<file path="src/rtl/decode_stage.sv">
// decode_stage: registered RV32I instruction-decode stage (ID/EX register).
//
// Decodes the opcode of a fetched instruction into the execute control
// bundle, extracts the register/funct3 fields and holds the result in an
// output register with valid/ready handshakes. A synchronous flush kills the
// stage contents, and an optional load-use detector inserts a single bubble
// when the instruction being offered reads the destination of a load that is
// leaving the stage this cycle.
//
// Parameters:
//   XLEN       PC width
//   HAZARD_EN  1 enables load-use bubble insertion, 0 ties the hazard term low
//   CNT_W      width of the saturating bubble counter
//
// Ports:
//   clk, rst                 clock, asynchronous active-high reset
//   flush                    synchronous kill of the stage contents
//   in_valid / in_ready      fetch-side handshake
//   in_instr, in_pc          instruction word and its PC
//   out_valid / out_ready    execute-side handshake
//   out_pc                   registered PC
//   out_rd/rs1/rs2/funct3    registered instruction fields
//   reg_write, branch, op_b, store, mem_to_reg, imm_sel, op_a, next_pc, alu,
//   alu_sel                  registered control bundle
//   illegal                  registered "opcode not recognised" flag
//   stall_cnt                saturating count of inserted load-use bubbles
module decode_stage #(
  parameter int unsigned XLEN      = 32,
  parameter bit          HAZARD_EN = 1'b1,
  parameter int unsigned CNT_W     = 16
) (
  input  logic             clk,
  input  logic             rst,
  input  logic             flush,
  input  logic             in_valid,
  output logic             in_ready,
  input  logic [31:0]      in_instr,
  input  logic [XLEN-1:0]  in_pc,
  output logic             out_valid,
  input  logic             out_ready,
  output logic [XLEN-1:0]  out_pc,
  output logic [4:0]       out_rd,
  output logic [4:0]       out_rs1,
  output logic [4:0]       out_rs2,
  output logic [2:0]       out_funct3,
  output logic             reg_write,
  output logic             branch,
  output logic             op_b,
  output logic             store,
  output logic             mem_to_reg,
  output logic [1:0]       imm_sel,
  output logic [1:0]       op_a,
  output logic [1:0]       next_pc,
  output logic [2:0]       alu,
  output logic [3:0]       alu_sel,
  output logic             illegal,
  output logic [CNT_W-1:0] stall_cnt
);

  localparam int unsigned REG_W = 5;

  // Opcode classes
  localparam logic [6:0] OP_R   = 7'b0110011;
  localparam logic [6:0] OP_I   = 7'b0010011;
  localparam logic [6:0] OP_L   = 7'b0000011;
  localparam logic [6:0] OP_S   = 7'b0100011;
  localparam logic [6:0] OP_B   = 7'b1100011;
  localparam logic [6:0] OP_JR  = 7'b1100111;
  localparam logic [6:0] OP_J   = 7'b1101111;
  localparam logic [6:0] OP_LUI = 7'b0110111;
  localparam logic [6:0] OP_AUI = 7'b0010111;

  // Control bundle carried through the output register
  typedef struct packed {
    logic       reg_write;
    logic       branch;
    logic       store;
    logic       mem_to_reg;
    logic [1:0] op_a;
    logic       op_b;
    logic [1:0] imm_sel;
    logic [1:0] next_pc;
    logic [2:0] alu;
    logic [3:0] alu_sel;
    logic       illegal;
  } ctrl_t;

  // Instruction fields of the offered instruction
  logic [6:0]       opcode;
  logic [2:0]       funct3;
  logic [REG_W-1:0] rd;
  logic [REG_W-1:0] rs1;
  logic [REG_W-1:0] rs2;

  assign opcode = in_instr[6:0];
  assign rd     = in_instr[11:7];
  assign funct3 = in_instr[14:12];
  assign rs1    = in_instr[19:15];
  assign rs2    = in_instr[24:20];

  // Immediate bits are consumed in execute, not here
  logic unused_imm_bits;
  assign unused_imm_bits = ^{in_instr[31], in_instr[29:25]};

  // Decoded bundle and source-usage flags
  ctrl_t dec;
  logic  uses_rs1;
  logic  uses_rs2;

  // Opcode decode
  always_comb begin
    dec      = '0;
    uses_rs1 = 1'b0;
    uses_rs2 = 1'b0;
    case (opcode)
      OP_R: begin
        dec.reg_write = 1'b1;
        dec.op_b      = 1'b1;
        dec.imm_sel   = 2'b11;
        dec.alu       = 3'b000;
        dec.alu_sel   = {in_instr[30], funct3};
        uses_rs1      = 1'b1;
        uses_rs2      = 1'b1;
      end
      OP_I: begin
        dec.reg_write = 1'b1;
        dec.op_b      = 1'b1;
        dec.imm_sel   = 2'b00;
        dec.alu       = 3'b001;
        // Only the shift-right funct3 uses bit 30 as an arithmetic flag
        dec.alu_sel   = {in_instr[30] & (funct3 == 3'b101), funct3};
        uses_rs1      = 1'b1;
      end
      OP_L: begin
        dec.reg_write  = 1'b1;
        dec.mem_to_reg = 1'b1;
        dec.imm_sel    = 2'b11;
        dec.alu        = 3'b010;
        dec.alu_sel    = 4'b1010;
        uses_rs1       = 1'b1;
      end
      OP_JR: begin
        dec.reg_write = 1'b1;
        dec.op_b      = 1'b1;
        dec.imm_sel   = 2'b11;
        dec.next_pc   = 2'b10;
        dec.alu       = 3'b011;
        dec.alu_sel   = 4'b1111;
        uses_rs1      = 1'b1;
      end
      OP_S: begin
        dec.store   = 1'b1;
        dec.op_b    = 1'b1;
        dec.imm_sel = 2'b01;
        dec.alu     = 3'b100;
        uses_rs1    = 1'b1;
        uses_rs2    = 1'b1;
      end
      OP_B: begin
        dec.branch  = 1'b1;
        dec.imm_sel = 2'b11;
        dec.next_pc = 2'b11;
        dec.alu     = 3'b000;
        uses_rs1    = 1'b1;
        uses_rs2    = 1'b1;
      end
      OP_AUI: begin
        dec.reg_write = 1'b1;
        dec.op_a      = 2'b10;
        dec.op_b      = 1'b1;
        dec.imm_sel   = 2'b10;
        dec.alu       = 3'b101;
      end
      OP_LUI: begin
        dec.reg_write = 1'b1;
        dec.op_a      = 2'b11;
        dec.op_b      = 1'b1;
        dec.imm_sel   = 2'b10;
        dec.alu       = 3'b110;
      end
      OP_J: begin
        dec.reg_write = 1'b1;
        dec.op_a      = 2'b10;
        dec.imm_sel   = 2'b11;
        dec.next_pc   = 2'b01;
        dec.alu       = 3'b111;
        dec.alu_sel   = 4'b1111;
      end
      default: dec.illegal = 1'b1;
    endcase
  end

  // Output register state
  logic             valid_q;
  logic [XLEN-1:0]  pc_q;
  logic [REG_W-1:0] rd_q;
  logic [REG_W-1:0] rs1_q;
  logic [REG_W-1:0] rs2_q;
  logic [2:0]       funct3_q;
  ctrl_t            ctrl_q;
  logic [CNT_W-1:0] stall_q;

  // Load-use: a load leaving now cannot forward to an instruction entering now
  logic rs_match;
  logic load_use;
  logic hazard;
  logic accept;

  assign rs_match = (uses_rs1 & (rs1 == rd_q)) | (uses_rs2 & (rs2 == rd_q));
  assign load_use = valid_q & out_ready & ctrl_q.mem_to_reg & (rd_q != REG_W'(0))
                  & in_valid & rs_match;
  assign hazard   = HAZARD_EN & load_use;
  assign in_ready = flush | ((~valid_q | out_ready) & ~hazard);
  assign accept   = in_valid & in_ready;

  // ID/EX register; flush beats hazard beats load beats drain
  always_ff @(posedge clk or posedge rst) begin
    if (rst) begin
      valid_q  <= 1'b0;
      pc_q     <= '0;
      rd_q     <= '0;
      rs1_q    <= '0;
      rs2_q    <= '0;
      funct3_q <= '0;
      ctrl_q   <= '0;
      stall_q  <= '0;
    end else if (flush) begin
      valid_q <= 1'b0;
    end else if (hazard) begin
      valid_q <= 1'b0;
      if (stall_q != {CNT_W{1'b1}}) begin
        stall_q <= stall_q + CNT_W'(1);
      end
    end else if (accept) begin
      valid_q  <= 1'b1;
      pc_q     <= in_pc;
      rd_q     <= rd;
      rs1_q    <= rs1;
      rs2_q    <= rs2;
      funct3_q <= funct3;
      ctrl_q   <= dec;
    end else if (out_ready) begin
      valid_q <= 1'b0;
    end
  end

  // Output mapping
  assign out_valid  = valid_q;
  assign out_pc     = pc_q;
  assign out_rd     = rd_q;
  assign out_rs1    = rs1_q;
  assign out_rs2    = rs2_q;
  assign out_funct3 = funct3_q;
  assign reg_write  = ctrl_q.reg_write;
  assign branch     = ctrl_q.branch;
  assign op_b       = ctrl_q.op_b;
  assign store      = ctrl_q.store;
  assign mem_to_reg = ctrl_q.mem_to_reg;
  assign imm_sel    = ctrl_q.imm_sel;
  assign op_a       = ctrl_q.op_a;
  assign next_pc    = ctrl_q.next_pc;
  assign alu        = ctrl_q.alu;
  assign alu_sel    = ctrl_q.alu_sel;
  assign illegal    = ctrl_q.illegal;
  assign stall_cnt  = stall_q;

endmodule
</file>
<file path="config.mk">
export PLATFORM = ihp-sg13g2
export DESIGN_NAME = decode_stage
export DESIGN_NICKNAME = d
export VERILOG_FILES = /design/src/rtl/decode_stage.sv
export SDC_FILE = /design/constraint.sdc
export NUM_CORES = 1
export LEC_CHECK = 0
export ABC_AREA = 1
export BUFFER_PORTS_ARGS = -buffer_cell sg13g2_buf_2
export CORE_MARGIN = 20
export CORE_UTILIZATION = 52
export CTS_BUF_LIST = sg13g2_buf_4 sg13g2_buf_8
export CTS_CLUSTER_DIAMETER = 100
export DETAILED_ROUTE_END_ITERATION = 10
export HOLD_SLACK_MARGIN = 0.05
export MAX_ROUTING_LAYER = Metal4
export PLACE_DENSITY = 0.84
export SYNTH_ARGS = -nofsm -noshare
export SYNTH_HDL_FRONTEND = slang
export SYNTH_SLANG_ARGS = --single-unit
</file>
<file path="constraint.sdc">
create_clock -name clk -period 2.5 [get_ports clk]
set_input_delay 0.25 -clock clk [delete_from_list [all_inputs] [get_ports clk]]
set_output_delay 0.25 -clock clk [all_outputs]
set_load 0.02 [all_outputs]
</file>
<file path="ihp-sg13g2_excerpts/config.mk">
# Excerpt of ihp-sg13g2/config.mk
# A value set with ?= is a default, which the design's own settings replace.
export DONT_USE_CELLS += \
sg13g2_lgcp_1 \
sg13g2_sighold \
sg13g2_slgcp_1 \
sg13g2_dfrbp_2
export IO_PLACER_V ?= Metal2
export IO_PLACER_H ?= Metal3
export MIN_ROUTING_LAYER    ?= Metal2
export MAX_ROUTING_LAYER    ?= Metal5
</file>
<file path="ihp-sg13g2_excerpts/tech.lef">
# Excerpt of ihp-sg13g2/lef/sg13g2_tech.lef
LAYER Metal1
  TYPE ROUTING ;
  DIRECTION HORIZONTAL ;
  PITCH 0.42 ;
  WIDTH 0.16 ;
END Metal1
LAYER Metal2
  TYPE ROUTING ;
  DIRECTION VERTICAL ;
  PITCH 0.48 ;
  WIDTH 0.20 ;
END Metal2
LAYER Metal3
  TYPE ROUTING ;
  DIRECTION HORIZONTAL ;
  PITCH 0.42 ;
  WIDTH 0.20 ;
END Metal3
LAYER Metal4
  TYPE ROUTING ;
  DIRECTION VERTICAL ;
  PITCH 0.48 ;
  WIDTH 0.20 ;
END Metal4
LAYER Metal5
  TYPE ROUTING ;
  DIRECTION HORIZONTAL ;
  PITCH 0.42 ;
  WIDTH 0.20 ;
END Metal5
# Excerpt of ihp-sg13g2/lef/sg13g2_stdcell.lef
SITE CoreSite
  CLASS CORE ;
  SIZE 0.48 BY 3.78 ;
END CoreSite
</file>
<file path="ihp-sg13g2_excerpts/setRC.tcl">
# Excerpt of ihp-sg13g2/setRC.tcl
# kohm/um and pF/um, for estimates until the routed wires are extracted.
set_layer_rc -layer Metal2 -resistance 2.53519E-03 -capacitance 1.69121E-04
set_layer_rc -layer Metal3 -resistance 1.54329E-03 -capacitance 1.82832E-04
set_layer_rc -layer Metal4 -resistance 6.31424E-04 -capacitance 1.66454E-04
set_layer_rc -layer Metal5 -resistance 6.84051E-04 -capacitance 8.57431E-05
set_wire_rc -signal -resistance 2.07259E-03 -capacitance 1.73072E-04
set_wire_rc -clock -resistance 2.48603E-03 -capacitance 1.44812E-04
</file>
<file path="ihp-sg13g2_excerpts/cells.lib">
/* Parts of the Liberty data used for synthesis and timing (excerpt, values as in the source).
   Cells: for some kinds of gate, the type with the most instances after synthesis of run 1. It also
   covers part of the worst setup path after synthesis of run 1. Some of that path's arcs have their
   delay table, in full. Further tables are examples, with their first few index points only. Other
   cells, attributes and tables are omitted. */
/* ihp-sg13g2/lib/sg13g2_stdcell_typ_1p20V_25C.lib */
library (sg13g2_stdcell_typ_1p20V_25C) {
  delay_model : table_lookup;
  capacitive_load_unit (1,pf);
  leakage_power_unit : "1pW";
  time_unit : "1ns";
  voltage_unit : "1V";
  nom_temperature : 25;
  nom_voltage : 1.2;
  operating_conditions (sg13g2_stdcell_typ_1p20V_25C) {
    process : 1;
    temperature : 25;
    voltage : 1.2;
  }
  power_lut_template (POWER_7x7ds1) {
    variable_1 : input_transition_time;
    variable_2 : total_output_net_capacitance;
  }
  lu_table_template (TIMING_DELAY_7x7ds1) {
    variable_1 : input_net_transition;
    variable_2 : total_output_net_capacitance;
  }
  power_lut_template (passive_POWER_7x1ds1) {
    variable_1 : input_transition_time;
  }
  cell (sg13g2_dfrbpq_1) {
    area : 48.9888;
    cell_leakage_power : 510.516;
    pin (Q) {
      direction : "output";
      function : "IQ";
    }
    pin (CLK) {
      direction : "input";
      capacitance : 0.00276968;
      rise_capacitance : 0.00296935;
      fall_capacitance : 0.00253673;
      internal_power () {
        rise_power (passive_POWER_7x1ds1) {
          index_1 ("0.0186, 0.0966");
          values ( \
            "0.0110468, 0.0106605" \
          );
        }
      }
    }
    pin (D) {
      direction : "input";
      capacitance : 0.00141962;
      rise_capacitance : 0.00140953;
      fall_capacitance : 0.00142972;
    }
    pin (RESET_B) {
      direction : "input";
      capacitance : 0.00508666;
      rise_capacitance : 0.00509659;
      fall_capacitance : 0.00507838;
    }
    ff (IQ,IQN) {
      clear : "RESET_B'";
      clocked_on : "CLK";
      next_state : "D";
    }
  }
  cell (sg13g2_inv_2) {
    area : 7.2576;
    pin (Y) {
      direction : "output";
      function : "!(A)";
      timing () {
        related_pin : "A";
        timing_sense : negative_unate;
        timing_type : combinational;
        cell_rise (TIMING_DELAY_7x7ds1) {
          index_1 ("0.0186, 0.0966, 0.174, 0.3294, 0.6408, 1.263, 2.5074");
          index_2 ("0.001, 0.0468, 0.078, 0.1296, 0.216, 0.36, 0.6");
          values ( \
            "0.0178818, 0.0843021, 0.127549, 0.198992, 0.318416, 0.517816, 0.849262", \
            "0.0336635, 0.126716, 0.171697, 0.243441, 0.362913, 0.562381, 0.893961", \
            "0.0413265, 0.160105, 0.210484, 0.285225, 0.40538, 0.604393, 0.936297", \
            "0.0504743, 0.212087, 0.275556, 0.362528, 0.490817, 0.692684, 1.02415", \
            "0.0607632, 0.287058, 0.372857, 0.486796, 0.641531, 0.862875, 1.20346", \
            "0.0707555, 0.383972, 0.507, 0.661913, 0.86813, 1.14253, 1.5285", \
            "0.0768273, 0.504002, 0.678295, 0.903117, 1.18919, 1.56176, 2.05379" \
          );
        }
      }
    }
    pin (A) {
      direction : "input";
      capacitance : 0.00567488;
      rise_capacitance : 0.0057764;
      fall_capacitance : 0.00557335;
    }
  }
  cell (sg13g2_mux2_1) {
    area : 18.144;
    cell_leakage_power : 246.339;
    pin (X) {
      direction : "output";
      function : "(!S*A0)+(S*A1)";
      internal_power () {
        related_pin : "S";
        rise_power (POWER_7x7ds1) {
          index_1 ("0.0186, 0.0966, 0.174");
          index_2 ("0.001, 0.0234, 0.039");
          values ( \
            "0.00907677, 0.00945737, 0.00948487", \
            "0.00898543, 0.00934673, 0.00940513", \
            "0.00895423, 0.00924473, 0.00930633" \
          );
        }
      }
    }
    pin (A0) {
      direction : "input";
      capacitance : 0.00278055;
      rise_capacitance : 0.00282301;
      fall_capacitance : 0.00273808;
    }
    pin (A1) {
      direction : "input";
      capacitance : 0.00288461;
      rise_capacitance : 0.0029269;
      fall_capacitance : 0.00284232;
    }
    pin (S) {
      direction : "input";
      capacitance : 0.00505031;
      rise_capacitance : 0.00509659;
      fall_capacitance : 0.00500403;
    }
  }
  cell (sg13g2_nand2_1) {
    area : 7.2576;
    cell_leakage_power : 81.2456;
    pin (Y) {
      direction : "output";
      function : "!(A*B)";
    }
    pin (A) {
      direction : "input";
      capacitance : 0.00288593;
      rise_capacitance : 0.00292764;
      fall_capacitance : 0.00284422;
    }
    pin (B) {
      direction : "input";
      capacitance : 0.00297812;
      rise_capacitance : 0.00309603;
      fall_capacitance : 0.0028602;
    }
  }
  cell (sg13g2_nand3_1) {
    area : 9.072;
    pin (Y) {
      direction : "output";
      function : "!(A*B*C)";
      timing () {
        related_pin : "C";
        timing_sense : negative_unate;
        timing_type : combinational;
        cell_fall (TIMING_DELAY_7x7ds1) {
          index_1 ("0.0186, 0.0966, 0.174, 0.3294, 0.6408, 1.263, 2.5074");
          index_2 ("0.001, 0.0234, 0.039, 0.0648, 0.108, 0.18, 0.3");
          values ( \
            "0.0571511, 0.192513, 0.285443, 0.439264, 0.696317, 1.12471, 1.839", \
            "0.0828929, 0.223763, 0.317191, 0.471129, 0.728545, 1.15743, 1.87152", \
            "0.099889, 0.250183, 0.344842, 0.499122, 0.756678, 1.18554, 1.8998", \
            "0.123249, 0.295429, 0.395541, 0.55316, 0.811579, 1.24064, 1.95658", \
            "0.153729, 0.37037, 0.482429, 0.65214, 0.919915, 1.35218, 2.06685", \
            "0.191117, 0.4857, 0.621321, 0.817591, 1.11162, 1.56554, 2.29138", \
            "0.248953, 0.650458, 0.832689, 1.07665, 1.42319, 1.93123, 2.70611" \
          );
        }
      }
    }
    pin (A) {
      direction : "input";
      capacitance : 0.00287977;
      rise_capacitance : 0.00291574;
      fall_capacitance : 0.0028438;
    }
    pin (B) {
      direction : "input";
      capacitance : 0.00300949;
      rise_capacitance : 0.00311491;
      fall_capacitance : 0.00290407;
    }
    pin (C) {
      direction : "input";
      capacitance : 0.00297917;
      rise_capacitance : 0.00310025;
      fall_capacitance : 0.00285809;
    }
  }
  cell (sg13g2_nor2_2) {
    area : 10.8864;
    pin (Y) {
      direction : "output";
      function : "!(A+B)";
      timing () {
        related_pin : "B";
        timing_sense : negative_unate;
        timing_type : combinational;
        cell_rise (TIMING_DELAY_7x7ds1) {
          index_1 ("0.0186, 0.0966, 0.174, 0.3294, 0.6408, 1.263, 2.5074");
          index_2 ("0.001, 0.0234, 0.039, 0.0648, 0.108, 0.18, 0.3");
          values ( \
            "0.0310609, 0.0993172, 0.144975, 0.219761, 0.344584, 0.552478, 0.899323", \
            "0.0515849, 0.133242, 0.179925, 0.255235, 0.380412, 0.588677, 0.935714", \
            "0.062146, 0.161613, 0.212425, 0.289809, 0.415365, 0.623506, 0.970105", \
            "0.0767924, 0.204997, 0.266687, 0.354271, 0.486423, 0.696637, 1.04305", \
            "0.0960221, 0.26652, 0.346924, 0.456857, 0.612191, 0.839146, 1.19266", \
            "0.121341, 0.34647, 0.454533, 0.599503, 0.797765, 1.07213, 1.46405", \
            "0.153764, 0.45101, 0.594452, 0.790402, 1.05603, 1.41106, 1.90204" \
          );
        }
      }
    }
    pin (A) {
      direction : "input";
      capacitance : 0.00580332;
      rise_capacitance : 0.0057576;
      fall_capacitance : 0.00584904;
    }
    pin (B) {
      direction : "input";
      capacitance : 0.00560432;
      rise_capacitance : 0.00575112;
      fall_capacitance : 0.00545751;
    }
  }
}
</file>
---- Yosys cells after proc, flatten, opt, wreduce, memory -nomap -nowiden ----
Index checks and enable logic that the tools add are counted.
storage, ports and cells
  output and inout port bits .............. 87
  word-level logic and storage cells ...... 78
  register bits after elaboration ......... 86
cells by class
  multiplexer cells ....................... 17
  equal/unequal tests ..................... 13
  add/subtract/negate cells ............... 1
  bitwise operators ....................... 16
  reductions and logical operators ........ 13
operators with widths
  operator                                                               number
  7-bit by 6-bit equality test with 1-bit output, second input constant  3
  7-bit equality test, second input constant                             3
  3-bit case mux with 7 select lines                                     1
  16-bit by 1-bit adder with 16-bit output, second input constant        1
  16-bit != test, second input constant                                  1
  4-bit case mux with 4 select lines                                     1
  7-bit by 5-bit equality test with 1-bit output, second input constant  2
  1-bit two-way mux                                                      12
  2-bit case mux with 3 select lines                                     2
  6-bit OR reduction                                                     2
  1-bit AND                                                              10
  5-bit equality test                                                    2
  9-bit OR reduction                                                     1
  7-bit by 2-bit equality test with 1-bit output, second input constant  1
  7-bit OR reduction                                                     1
  3-bit AND reduction                                                    2
  2-bit OR reduction                                                     3
  5-bit nonzero test                                                     1
  5-bit OR reduction                                                     1
  2-bit case mux with 2 select lines                                     1
  4-bit nonzero test                                                     1
  3-bit equality test, second input constant                             1
  1-bit NOT                                                              3
  1-bit bitwise OR                                                       3
  3-bit OR reduction                                                     1

---- Depth between registers and ports, before layout ----
Gate-level depths: netlist of run 1.
  depth in word-level cells ............... 13
  gate-level depth with buffers ........... 17

---- Worst setup path before layout of run 1 ----
No wires, ideal clock.
  path kind ............................... input to register
  start ................................... input port in_instr[5]
  end ..................................... register funct3_q[2] (netlist: out_funct3[2])
  setup time .............................. 0.122 ns
  path buffers ............................ 2
  stages on the path ...................... 15
  data arrival time ....................... 1.471 ns
  setup slack ............................. 0.907 ns
  cell sequence ........................... inv_1 nor2_1 nand3_1 inv_2 nand2_1 nand2_1 nor2b_1 nand2_1 nand2_1 nor2_2 nor2b_2 nand2_1 buf_4 buf_2 mux2_1
between the ends
  longest elaborated chain between the ends .. 11
RTL lines
  what                                                                       line  source
  from (decl)                                                                37    input logic [31:0] in_instr,
  7-bit equality test, or another cell as far along                          115   case (opcode)
  6-bit OR reduction (no source line) or 3-bit OR reduction (tied branches)  n/a
  1-bit two-way mux                                                          115
  1-bit AND                                                                  209   assign rs_match = (uses_rs1 & (rs1 == rd_q)) | (uses_rs2 & (rs2 == rd_q));
  1-bit bitwise OR *                                                         209
  1-bit AND *                                                                211   & in_valid & rs_match;
  1-bit NOT (no source line) *                                               n/a
  1-bit AND *                                                                213   assign in_ready = flush | ((~valid_q | out_ready) & ~hazard);
  1-bit bitwise OR *                                                         213
  via in_ready                                                               36    output logic in_ready,
  1-bit AND *                                                                214   assign accept = in_valid & in_ready;
  3-bit AND reduction (no source line) *                                     n/a
  to (signal assigned)                                                       240   funct3_q <= funct3;
  to (decl)                                                                  199   logic [2:0] funct3_q;
The timed path passes the listed nets; every way through them passes the cells marked *.
A chain may end at the register's enable or synchronous reset.

---- Final worst setup path of run 1 ----
  start ................................... register stall_q[0] (netlist: stall_cnt[0])
  end ..................................... register stall_q[6] (netlist: stall_cnt[6])
between the ends
  longest elaborated chain between the ends .. 2
RTL lines
  what                                                                                              line  source
  from (decl)                                                                                       201   logic [CNT_W-1:0] stall_q;
  from (signal assigned)                                                                            232   stall_q <= stall_q + CNT_W'(1);
  parallel branches: the longest is 2 deep, another holds 16-bit by 1-bit adder with 16-bit output  n/a
Several ways; the timed one is not identified.

---- Cells and area after synthesis of run 1, for the excerpt's cell types ----
cells by type
  library cell                   number  area (µm²)
  dfrbpq_1                       86      4213.0
  nand2_1                        65      471.7
  mux2_1                         45      816.5
  nand3_1                        18      163.3
  nor2_2                         2       21.8
  inv_2                          2       14.5
  types not in the excerpt (21)  160     1467.8
  all cells                      378     7168.6

---- Slew, load and delay along the worst setup path after synthesis of run 1 ----
No wires, ideal clock.
launch
  path kind ............................... input to register
  arrival at the input port ............... 0.2500 ns
arcs
  library cell  timing arc  edges         input transition (ns)  output load (pF)  arc delay (ns)  arrival at the output (ns)
  inv_1         A -> Y      rise -> fall  0.0000                 0.0088            0.0311          0.2811
  nor2_1        B -> Y      fall -> rise  0.0293                 0.0062            0.0697          0.3508
  nand3_1       C -> Y      rise -> fall  0.0709                 0.0056            0.1028          0.4536
  inv_2         A -> Y      fall -> rise  0.0750                 0.0208            0.0662          0.5198
  nand2_1       A -> Y      rise -> fall  0.0580                 0.0114            0.0899          0.6098
  nand2_1       B -> Y      fall -> rise  0.0811                 0.0030            0.0540          0.6638
  nor2b_1       A -> Y      rise -> fall  0.0383                 0.0057            0.0394          0.7032
  nand2_1       A -> Y      fall -> rise  0.0332                 0.0029            0.0325          0.7357
  nand2_1       A -> Y      rise -> fall  0.0426                 0.0055            0.0570          0.7928
  nor2_2        B -> Y      fall -> rise  0.0539                 0.0336            0.1448          0.9375
  nor2b_2       A -> Y      rise -> fall  0.1561                 0.0228            0.0958          1.0333
  nand2_1       A -> Y      fall -> rise  0.0683                 0.0039            0.0460          1.0793
  buf_4         A -> X      rise -> rise  0.0360                 0.0268            0.1013          1.1806
  buf_2         A -> X      rise -> rise  0.0442                 0.0360            0.1223          1.3029
  mux2_1        S -> X      rise -> fall  0.0835                 0.0014            0.1676          1.4706
end of the path
  data arrival time ....................... 1.4706 ns
  required time ........................... 2.3779 ns
  setup slack ............................. 0.9073 ns

==> Implementation_results.wiki, run 1 <==
{| class="wikitable"
! Metric !! Value
|-
| Run status || finished with violations
|-
| Violated checks || max-fanout violations
|-
| Count of distinct cell types in the synthesized netlist || 27
|-
| Final ANT Viol Nets || 0
|-
| Pre-antenna DRT Iters || 4
|-
| Startpoint of the lowest-slack register-to-register path || stall_cnt[0]$_DFFE_PP0P_
|-
| Share of post-route cells with drive strength above 1 || 0.313
|-
| Accumulated negative setup slack || 0 ps
|-
| Worst Hold Class || in2reg
|-
| Most frequent cells in the layout || sg13g2_buf_2, sg13g2_dfrbpq_1, sg13g2_nand2_1, sg13g2_inv_1, sg13g2_mux2_1
|-
| Yosys synthesis warning count || 1
|-
| Post-route core utilization || 0.679
|-
| Crit path time final || between 2000 and 2500 ps
|-
| Total length of routed wires || around 15 mm
|-
| CTS Root Buffer Type || sg13g2_buf_4
|-
| Die Outline Area || ~25000 µm²
|-
| Ports placed on the boundary || between 150 and 200
|-
| Unrepaired setup endpoints after global routing || no
|-
| Number of antenna violations at the first check in global routing || 0
|-
| Routability cong. || 0.752
|-
| DR WL Metal4 || roughly 340 µm
|-
| Cell Area, Placed || roughly 8600 µm²
|-
| Number of max-slew violations in the final report || 0
|-
| Post-synth design cell area || between 7000 and 8000 µm²
|-
| Logic depth of the worst register-to-register path || 12
|-
| Area of the core || around 13000 µm²
|-
| Total number of nets in the final design || 636
|-
| Routed via count divided by cell count || about 5.5
|-
| Initial DRC Count || 194
|-
| Filler cells || a little over 600
|-
| Maximum single-stage delay on the critical path || roughly 250 ps
|-
| Endpoint required time on the critical path || 2710 ps
|-
| Mapped Avg Cell Area || 19.0 µm²
|-
| Global route overflow || 0
|-
| Maximum level of the CTS H-tree || 4
|-
| MaxCap Viol Count || 0
|-
| Final setup fails || 0
|-
| Leakage power total || 329 nW
|-
| Origin of the worst min-delay path || in_instr[11]
|-
| Gate count of the mapped netlist || 378
|-
| Final non-filler cell area || between 9000 and 10000 µm²
|-
| Tap cell count || 0
|-
| CTS tree || built
|-
| Clock latency of the later-clocked register in the worst-skew pair || between 300 and 400 ps
|-
| Via count of the first global-routing pass || 3321
|-
| Arrival time of the worst setup path || approximately 2400 ps
|-
| Largest net degree at the start of global routing || 17
|-
| Final routed DRC violation total || 0
|-
| Wire length per cell || 26.8 µm
|-
| TritonCTS buffer count || 17
|-
| Endpoint, Worst Hold || out_rd[4]$_DFFE_PP0P_
|-
| Antenna fix cells || 0
|-
| Critical path startpoint category || flop
|-
| Peak Freq || about 0.47 GHz
|-
| Largest clock skew in the final design || between 3 and 4 ps
|-
| HPWL after DPL || 12.7 mm
|-
| Metal2 wire length || around 8.2 mm
|-
| Die extent in x || between 150 and 200 µm
|-
| Site row count || 30
|-
| Setup crit end kind || flop
|-
| Post-CTS Resized || 0
|-
| Layout Area Growth over Synthesis || 25.9%
|-
| Cell depth of the worst hold path || 3
|-
| Sequential element share of the synthesized area || 0.588
|-
| Port Buffer Count || 149
|-
| Setup fix buffers added after clock tree synthesis || 0
|-
| # placed instances || ~550
|-
| GRT Overall Usage || 0.116
|-
| Metal3 WL post-DR || 6.80 mm
|-
| Via count || 3184
|-
| Die H || between 150 and 200 µm
|-
| R2r setup slk || between 300 and 400 ps
|-
| Maximum ir drop on the vdd rail || between 5000 and 6000 µV
|-
| Clock sink count || 86
|-
| CP max-delay cell || sg13g2_dfrbpq_1
|-
| Reg2Reg Capture Point || stall_cnt[6]$_DFFE_PP0P_
|-
| Longest Clk Path Bufs || 2
|-
| Commonest non-fill, non-tap cell in the layout || sg13g2_buf_2
|-
| Cell with the most instances on the worst path || sg13g2_nand3_1
|-
| Slew at the pin closest to its max-slew limit || between 200 and 250 ps
|-
| Pins over their fanout limit || 1
|-
| Number of hold violations in the final report || 0
|-
| Clock transition at path regs || 30 ps
|-
| Nets in the synthesized netlist || between 400 and 500
|-
| Max reg flops || 32
|-
| Synthesized flop and latch total || between 80 and 90
|-
| Starting density of the core || 0.540
|-
| Cell Chain, Critical Path || nand3_1 -> nor3_2 -> nand3_1 -> nor3_2 -> nand3_1 -> nor3_2 -> nand3_1 -> buf_1 -> buf_1 -> nand2_1 -> nand2_1 -> nand2_1
|-
| Slew margin rel. || 0.910
|-
| Layout Cells excl Fill || 575
|-
| CP max FO || 6
|-
| Power per Cell Area || approximately 370 nW/µm²
|-
| Critical path start-end classification || reg2reg
|-
| Ratio of final minimum period to clock period || 0.855
|-
| First-pass GRT wire length || approximately 23 mm
|-
| Dominant synthesized flop cell || sg13g2_dfrbpq_1
|-
| CTS Hold Buffers Added || 0
|}
==> layout make-up <==
type	instances	area (µm²)	share of cell area
Inverter	40	221	0.0245
Clock inverter	10	54.4	0.00603
Timing Repair Buffer	183	1610	0.178
Sequential cell	86	4210	0.467
Multi-Input combinational cell	239	2530	0.281
Clock buffer	17	392	0.0434
==> metal layers <==
metal	up-vias	share of wire	global-route usage
Metal1	1704	-	-
Metal2	1404	0.54	0.214
Metal3	76	0.44	0.131
Metal4	0	0.022	0
Metal5	-	0	-
==> logic make-up after synthesis <==
kind of cell | after synthesis | synth area share
flip-flops | 86 | 0.588
XOR/XNOR | 9 | 0.0182
AND/OR/NAND/NOR | 139 | 0.161
buffers and inverters | 53 | 0.0587
multiplexers | 45 | 0.114
AO/OA/AOI/OAI | 46 | 0.0605
==> metrics by stage <==
step                total power, mW  hold slack, ps  setup slack [ps]
floorplan                      2.31             326               554
global placement               2.48             279               500
detailed placement             2.50             282               405
CTS                            3.33            97.6               419
global route                   3.42            86.0               179
finish                         3.31             107               363
==> worst max-delay path by stage <==
stage	startpoint	endpoint	slack, ps	cells after the start
after floorplan	rst	alu[0]$_DFFE_PP0P_	550	1
after global placement	in_instr[5]	out_pc[12]$_DFFE_PP0P_	500	16
after detailed placement	in_instr[5]	out_pc[14]$_DFFE_PP0P_	410	16
after CTS	stall_cnt[0]$_DFFE_PP0P_	stall_cnt[6]$_DFFE_PP0P_	420	12
after global routing	stall_cnt[0]$_DFFE_PP0P_	stall_cnt[7]$_DFFE_PP0P_	180	12
final	stall_cnt[0]$_DFFE_PP0P_	stall_cnt[6]$_DFFE_PP0P_	360	12
==> synthesized netlist by cell type (all sizes together) (2+ instances only) <==
library cell  instances  area [µm²]
xor2                  5        72.6
nor2                 24         181
nor4                  2        21.8
nor3                 15         158
a22oi                 2        21.7
buf                  13         200
inv                  40         221
a21o                  2        25.4
nand2                66         483
nand3b                3        38.1
mux2                 45         816
nand3                18         163
dfrbpq               86        4210
o21ai                24         218
nand4                 3        32.7
xnor2                 4        58.1
a21oi                17         154
nor2b                 7        67.1
==> worst max-delay path, delay by kind of cell (launching register included) <==
kind / cells / cell delay, ps
buffers and inverters: 2 / 320
and+or+nand+nor: 10 / 1440
DFF: 1 / 250
==> where the power goes <==
| part | switching [mW] | internal (mW) | total (mW) |
|---|---|---|---|
| Sequential | 0.0554 | 2.02 | 2.07 |
| Combinational | 0.211 | 0.188 | 0.400 |
| Clock | 0.345 | 0.494 | 0.839 |
Note: power is estimated with default switching activity, not from simulation.
==> run 2: changes to the inputs <==
Settings changed: RECOVER_POWER set to 25.
==> Implementation_results.wiki, run 2 (same netlist as run 1, synthesis figures left out) <==
{| class="wikitable"
! Metric !! Value
|-
| Pre-antenna DRT Iters || 4
|-
| Total number of nets in the final design || 636
|-
| Crit path time final || approximately 2100 ps
|-
| Share of post-route cells with drive strength above 1 || 0.294
|-
| Setup crit end kind || flop
|-
| Power per Cell Area || approximately 370 nW/µm²
|-
| Die Outline Area || between 20000 and 25000 µm²
|-
| CP max FO || 6
|-
| Pins over their fanout limit || 1
|-
| Starting density of the core || 0.540
|-
| Reg2Reg Capture Point || stall_cnt[6]$_DFFE_PP0P_
|-
| Leakage power total || 329 nW
|-
| Endpoint, Worst Hold || out_rd[4]$_DFFE_PP0P_
|-
| Largest net degree at the start of global routing || 17
|-
| Layout Area Growth over Synthesis || 25.6%
|-
| MaxCap Viol Count || 0
|-
| Final ANT Viol Nets || 0
|-
| Commonest non-fill, non-tap cell in the layout || sg13g2_buf_2
|-
| Post-route core utilization || 0.678
|-
| HPWL after DPL || 12.7 mm
|-
| Initial DRC Count || approximately 200
|-
| CP max-delay cell || sg13g2_dfrbpq_1
|-
| Total length of routed wires || roughly 15 mm
|-
| R2r setup slk || 360 ps
|-
| Tap cell count || 0
|-
| Cell with the most instances on the worst path || sg13g2_nand3_1
|-
| Run status || finished with violations
|-
| Wire length per cell || ~27 µm
|-
| Site row count || 30
|-
| Maximum single-stage delay on the critical path || between 200 and 300 ps
|-
| Logic depth of the worst register-to-register path || 12
|-
| Accumulated negative setup slack || 0 ps
|-
| Most frequent cells in the layout || sg13g2_buf_2, sg13g2_dfrbpq_1, sg13g2_nand2_1, sg13g2_inv_1, sg13g2_mux2_1
|-
| Final routed DRC violation total || 0
|-
| Critical path startpoint category || flop
|-
| Number of antenna violations at the first check in global routing || 0
|-
| CTS Root Buffer Type || sg13g2_buf_4
|-
| Clock transition at path regs || approximately 30 ps
|-
| Worst Hold Class || in2reg
|-
| Ratio of final minimum period to clock period || 0.855
|-
| Setup fix buffers added after clock tree synthesis || 0
|-
| Unrepaired setup endpoints after global routing || no
|-
| Slew at the pin closest to its max-slew limit || approximately 230 ps
|-
| Die H || 157 µm
|-
| CTS tree || built
|-
| Area of the core || roughly 13000 µm²
|-
| Maximum level of the CTS H-tree || 4
|-
| Via count || approximately 3.2k
|-
| Cell Chain, Critical Path || nand3_1 -> nor3_2 -> nand3_1 -> nor3_2 -> nand3_1 -> nor3_2 -> nand3_1 -> buf_1 -> buf_1 -> nand2_1 -> nand2_1 -> nand2_1
|-
| Cell depth of the worst hold path || 3
|-
| Ports placed on the boundary || between 150 and 200
|-
| Arrival time of the worst setup path || ~2400 ps
|-
| Die extent in x || between 150 and 200 µm
|-
| Global route overflow || 0
|-
| Routed via count divided by cell count || between 5 and 6
|-
| Port Buffer Count || 149
|-
| Buffers and inverters on the worst path || 2
|-
| Slew margin rel. || 0.910
|-
| Antenna fix cells || 0
|-
| CTS Hold Buffers Added || 0
|-
| Max reg flops || 32
|-
| TritonCTS buffer count || 17
|-
| Routability cong. || 0.752
|-
| Longest Clk Path Bufs || 2
|-
| Peak Freq || between 0.4 and 0.5 GHz
|-
| Origin of the worst min-delay path || in_instr[11]
|-
| Via count of the first global-routing pass || 3321
|-
| Clock sink count || 86
|-
| Number of hold violations in the final report || 0
|-
| Clock latency of the later-clocked register in the worst-skew pair || about 330 ps
|-
| First-pass GRT wire length || roughly 23 mm
|-
| Startpoint of the lowest-slack register-to-register path || stall_cnt[0]$_DFFE_PP0P_
|-
| Filler cells || 623
|-
| Final setup fails || 0
|-
| Maximum ir drop on the vdd rail || about 5600 µV
|-
| Top Family by Delay on Critical Path || simple AND/OR/NAND/NOR gates
|-
| Number of max-slew violations in the final report || 0
|-
| Endpoint required time on the critical path || ~2700 ps
|-
| Largest clock skew in the final design || around 3.2 ps
|-
| Violated checks || max-fanout violations
|-
| Critical path start-end classification || reg2reg
|-
| Post-CTS Resized || 0
|-
| GRT Overall Usage || 0.116
|}
-- run 2: changes by cell type in the layout (fill, tap and decap cells not counted) --
cell | before | now
sg13g2_buf_1 | 29 | 40
sg13g2_buf_2 | 154 | 143
-- run 2: power by group --
part	switching, mW	internal (mW)
sequential	0.0550	2.02
clock	0.345	0.494
combinational	0.211	0.184
total	0.611	2.69
-- run 2: final cells by class --
type	count	area (µm²)	area share
flip-flops and latches	86	4210	0.468
multi-input cells	239	2530	0.282
repair buffers	183	1590	0.176
clock buffers	17	392	0.0435
inverters	40	221	0.0246
clock inverters	10	54.4	0.00605
-- run 2: how the worst max path moves through the flow --
stage                        startpoint                  endpoint  slack, ps  cells after the start
2_1_floorplan                       rst        alu[0]$_DFFE_PP0P_        550                      1
3_3_place_gp                in_instr[5]    out_pc[12]$_DFFE_PP0P_        500                     16
3_5_place_dp                in_instr[5]    out_pc[14]$_DFFE_PP0P_        410                     16
4_1_cts        stall_cnt[0]$_DFFE_PP0P_  stall_cnt[6]$_DFFE_PP0P_        420                     12
5_1_grt        stall_cnt[0]$_DFFE_PP0P_  stall_cnt[7]$_DFFE_PP0P_        180                     12
6_report       stall_cnt[0]$_DFFE_PP0P_  stall_cnt[6]$_DFFE_PP0P_        360                     12
-- run 2: layer usage --
layer | wire [µm] | global-route usage
Metal2 | 8240 | 0.214
Metal3 | 6800 | 0.131
Metal4 | 333 | 0
Metal5 | 0 | -
-- run 2: metrics by stage --
step	total power, mW	setup WS (ps)	cells	cell area [µm²]	hold WS (ps)
finish	3.31	363	575	9000	107
global route	3.41	179	575	9000	86.0
CTS	3.33	419	575	9020	97.6
detailed placement	2.50	405	548	8580	282
global placement	2.48	500	548	8580	279
floorplan	2.31	554	378	7170	326
-- run 2: worst reg2reg max path, stage by stage (launching register included) --
cell             delay, ps
sg13g2_dfrbpq_1        250
sg13g2_nand3_1         230
sg13g2_nor3_2          190
sg13g2_nand3_1         160
sg13g2_nor3_2          110
sg13g2_nand3_1         200
sg13g2_nor3_2          190
sg13g2_nand3_1         230
sg13g2_buf_1           180
sg13g2_buf_1           140
sg13g2_nand2_1          50
sg13g2_nand2_1          50
sg13g2_nand2_1          40
==> run 3: changes to the inputs <==
Settings changed: BUFFER_PORTS_ARGS -buffer_cell sg13g2_buf_2 to not set, CORE_MARGIN 20 to not set, CORE_UTILIZATION 52 to 63, DONT_BUFFER_PORTS set to 1, PLACE_DENSITY 0.84 to 0.83.
==> Implementation_results.wiki, run 3 (same netlist as run 1, synthesis figures left out) <==
{| class="wikitable"
! Metric !! Value
|-
| Critical path startpoint category || flop
|-
| Metal2 wire length || around 8.5 mm
|-
| Crit path time final || 2090 ps
|-
| Number of antenna violations at the first check in global routing || 0
|-
| Total length of routed wires || ~15 mm
|-
| Layout Cells excl Fill || 474
|-
| Run status || finished with violations
|-
| Routed via count divided by cell count || around 6.4
|-
| # placed instances || 399
|-
| Via count of the first global-routing pass || between 2k and 3k
|-
| Unrepaired setup endpoints after global routing || no
|-
| Endpoint required time on the critical path || approximately 2700 ps
|-
| Power per Cell Area || around 390 nW/µm²
|-
| Slew margin rel. || 0.880
|-
| Slew at the pin closest to its max-slew limit || roughly 300 ps
|-
| Die H || between 100 and 150 µm
|-
| Largest net degree at the start of global routing || 17
|-
| Area of combinational cells with multiple inputs || roughly 2500 µm²
|-
| Antenna fix cells || 0
|-
| Accumulated negative setup slack || 0 ps
|-
| CTS Hold Buffers Added || 46
|-
| Wire length per cell || approximately 32 µm
|-
| Pins over their fanout limit || 1
|-
| NetSw || a little over 0.6 mW
|-
| Via count || slightly above 3k
|-
| Global route overflow || 0
|-
| MaxCap Viol Count || 0
|-
| Starting density of the core || 0.662
|-
| Sequential fraction of design power || 0.672
|-
| Critical path start-end classification || reg2reg
|-
| Port Buffer Count || 0
|-
| TritonCTS buffer count || 17
|-
| Clock sink count || 86
|-
| Setup fix buffers added after clock tree synthesis || 0
|-
| DR WL Metal4 || 310 µm
|-
| Reg area || 4210 µm²
|-
| Violated checks || max-fanout violations
|-
| Clock transition at path regs || approximately 40 ps
|-
| Largest clock skew in the final design || about 3.6 ps
|-
| Final ANT Viol Nets || 0
|-
| Internal Power || ~2.6 mW
|-
| Combinational share of power || 0.067
|-
| Peak Freq || approximately 0.48 GHz
|-
| Final routed DRC violation total || 0
|-
| CTS Root Buffer Type || sg13g2_buf_4
|-
| Post-CTS Resized || 0
|-
| Pre-antenna DRT Iters || 4
|-
| Ports placed on the boundary || 156
|-
| HPWL after DPL || ~11 mm
|-
| GRT Overall Usage || 0.144
|-
| CTS tree || built
|-
| Clock latency of the later-clocked register in the worst-skew pair || 330 ps
|-
| Filler cells || slightly above 400
|-
| Routability cong. || between 0.6 and 0.7
|-
| Die extent in x || 142 µm
|-
| Maximum ir drop on the vdd rail || 3760 µV
|-
| Share of post-route cells with drive strength above 1 || 0.0570
|-
| Most frequent cells in the layout || sg13g2_dfrbpq_1, sg13g2_nand2_1, sg13g2_inv_1, sg13g2_dlygate4sd3_1, sg13g2_mux2_1
|-
| Site row count || 27
|-
| Layout Area Growth over Synthesis || 17.8%
|-
| Setup crit end kind || flop
|-
| Initial DRC Count || between 150 and 200
|-
| Clk pwr share || 0.261
|-
| Worst Hold Class || in2reg
|-
| CP max FO || 8
|-
| Ratio of final minimum period to clock period || 0.838
|-
| Sw Ratio || 0.188
|-
| Metal3 WL post-DR || between 6 and 7 mm
|-
| R2r setup slk || 410 ps
|-
| Max reg flops || 32
|-
| First-pass GRT wire length || around 23 mm
|-
| Highest metal layer with signal wires || Metal4
|-
| Leakage power total || approximately 210 nW
|-
| Maximum level of the CTS H-tree || 4
|-
| Die Outline Area || 20100 µm²
|-
| Tap cell count || 0
|-
| Number of max-slew violations in the final report || 0
|-
| Area of the core || roughly 11000 µm²
|-
| Longest Clk Path Bufs || 2
|-
| Final setup fails || 0
|-
| Total number of nets in the final design || roughly 540
|-
| Commonest non-fill, non-tap cell in the layout || sg13g2_dfrbpq_1
|-
| Number of hold violations in the final report || 0
|-
| Arrival time of the worst setup path || about 2300 ps
|}
run 3: path summary, 6_finish.rpt:
path	from	cells after the start	endpoint
setup reg to reg	stall_cnt[0]$_DFFE_PP0P_	11	stall_cnt[5]$_DFFE_PP0P_
hold / removal	in_instr[13]	2	alu_sel[1]$_DFFE_PP0P_
max in group asynchronous	rst	3	branch$_DFFE_PP0P_
min in group asynchronous	rst	1	stall_cnt[15]$_DFFE_PP0P_
setup / recovery	stall_cnt[0]$_DFFE_PP0P_	11	stall_cnt[5]$_DFFE_PP0P_
hold reg to reg	imm_sel[1]$_DFFE_PP0P_	2	imm_sel[1]$_DFFE_PP0P_
run 3: worst max-delay path: stages (launching register included):
cell and delay [ps]:
sg13g2_dfrbpq_1 300, sg13g2_nand3_1 250, sg13g2_nor3_2 160, sg13g2_nand3_1 140
sg13g2_nor3_2 110, sg13g2_nand3_1 170, sg13g2_nor3_2 180, sg13g2_nand3_1 320
sg13g2_buf_1 200, sg13g2_nand2_1 60, sg13g2_nand2_1 50, sg13g2_nand2_1 40
run 3: cell type report:
class,instances,area share
multi-input combinational,239,0.300
inverter,40,0.0262
sequential,86,0.499
clock buffer,17,0.0464
clock inverter,10,0.00644
timing repair buffer,82,0.122
run 3: layer usage:
| layer | up-vias | track usage |
|---|---|---|
| Metal5 | - | - |
| Metal4 | 0 | 0 |
| Metal1 | 1506 | - |
| Metal3 | 84 | 0.152 |
| Metal2 | 1433 | 0.277 |
run 3: power by group through the flow:
stage | Sequential (mW) | Clock [mW] | Combinational [mW]
after floorplan | 2.17 | 0 | 0.142
after global placement | 2.20 | 0 | 0.155
after detailed placement | 2.20 | 0 | 0.161
after CTS | 2.19 | 0.857 | 0.207
after global routing | 2.20 | 0.916 | 0.236
final | 2.19 | 0.850 | 0.218
run 3: per-stage QoR:
step                      power, mW  utilization  setup WS (ps)  hold slack, ps  area [µm²]
final                          3.25        0.780            406            69.0        8450
after global routing           3.35        0.780            129            60.8        8450
after CTS                      3.25        0.777            418            52.2        8420
after detailed placement       2.37        0.667            427             356        7220
after global placement         2.36        0.667            491             354        7220
after floorplan                2.31            -            554             326        7170
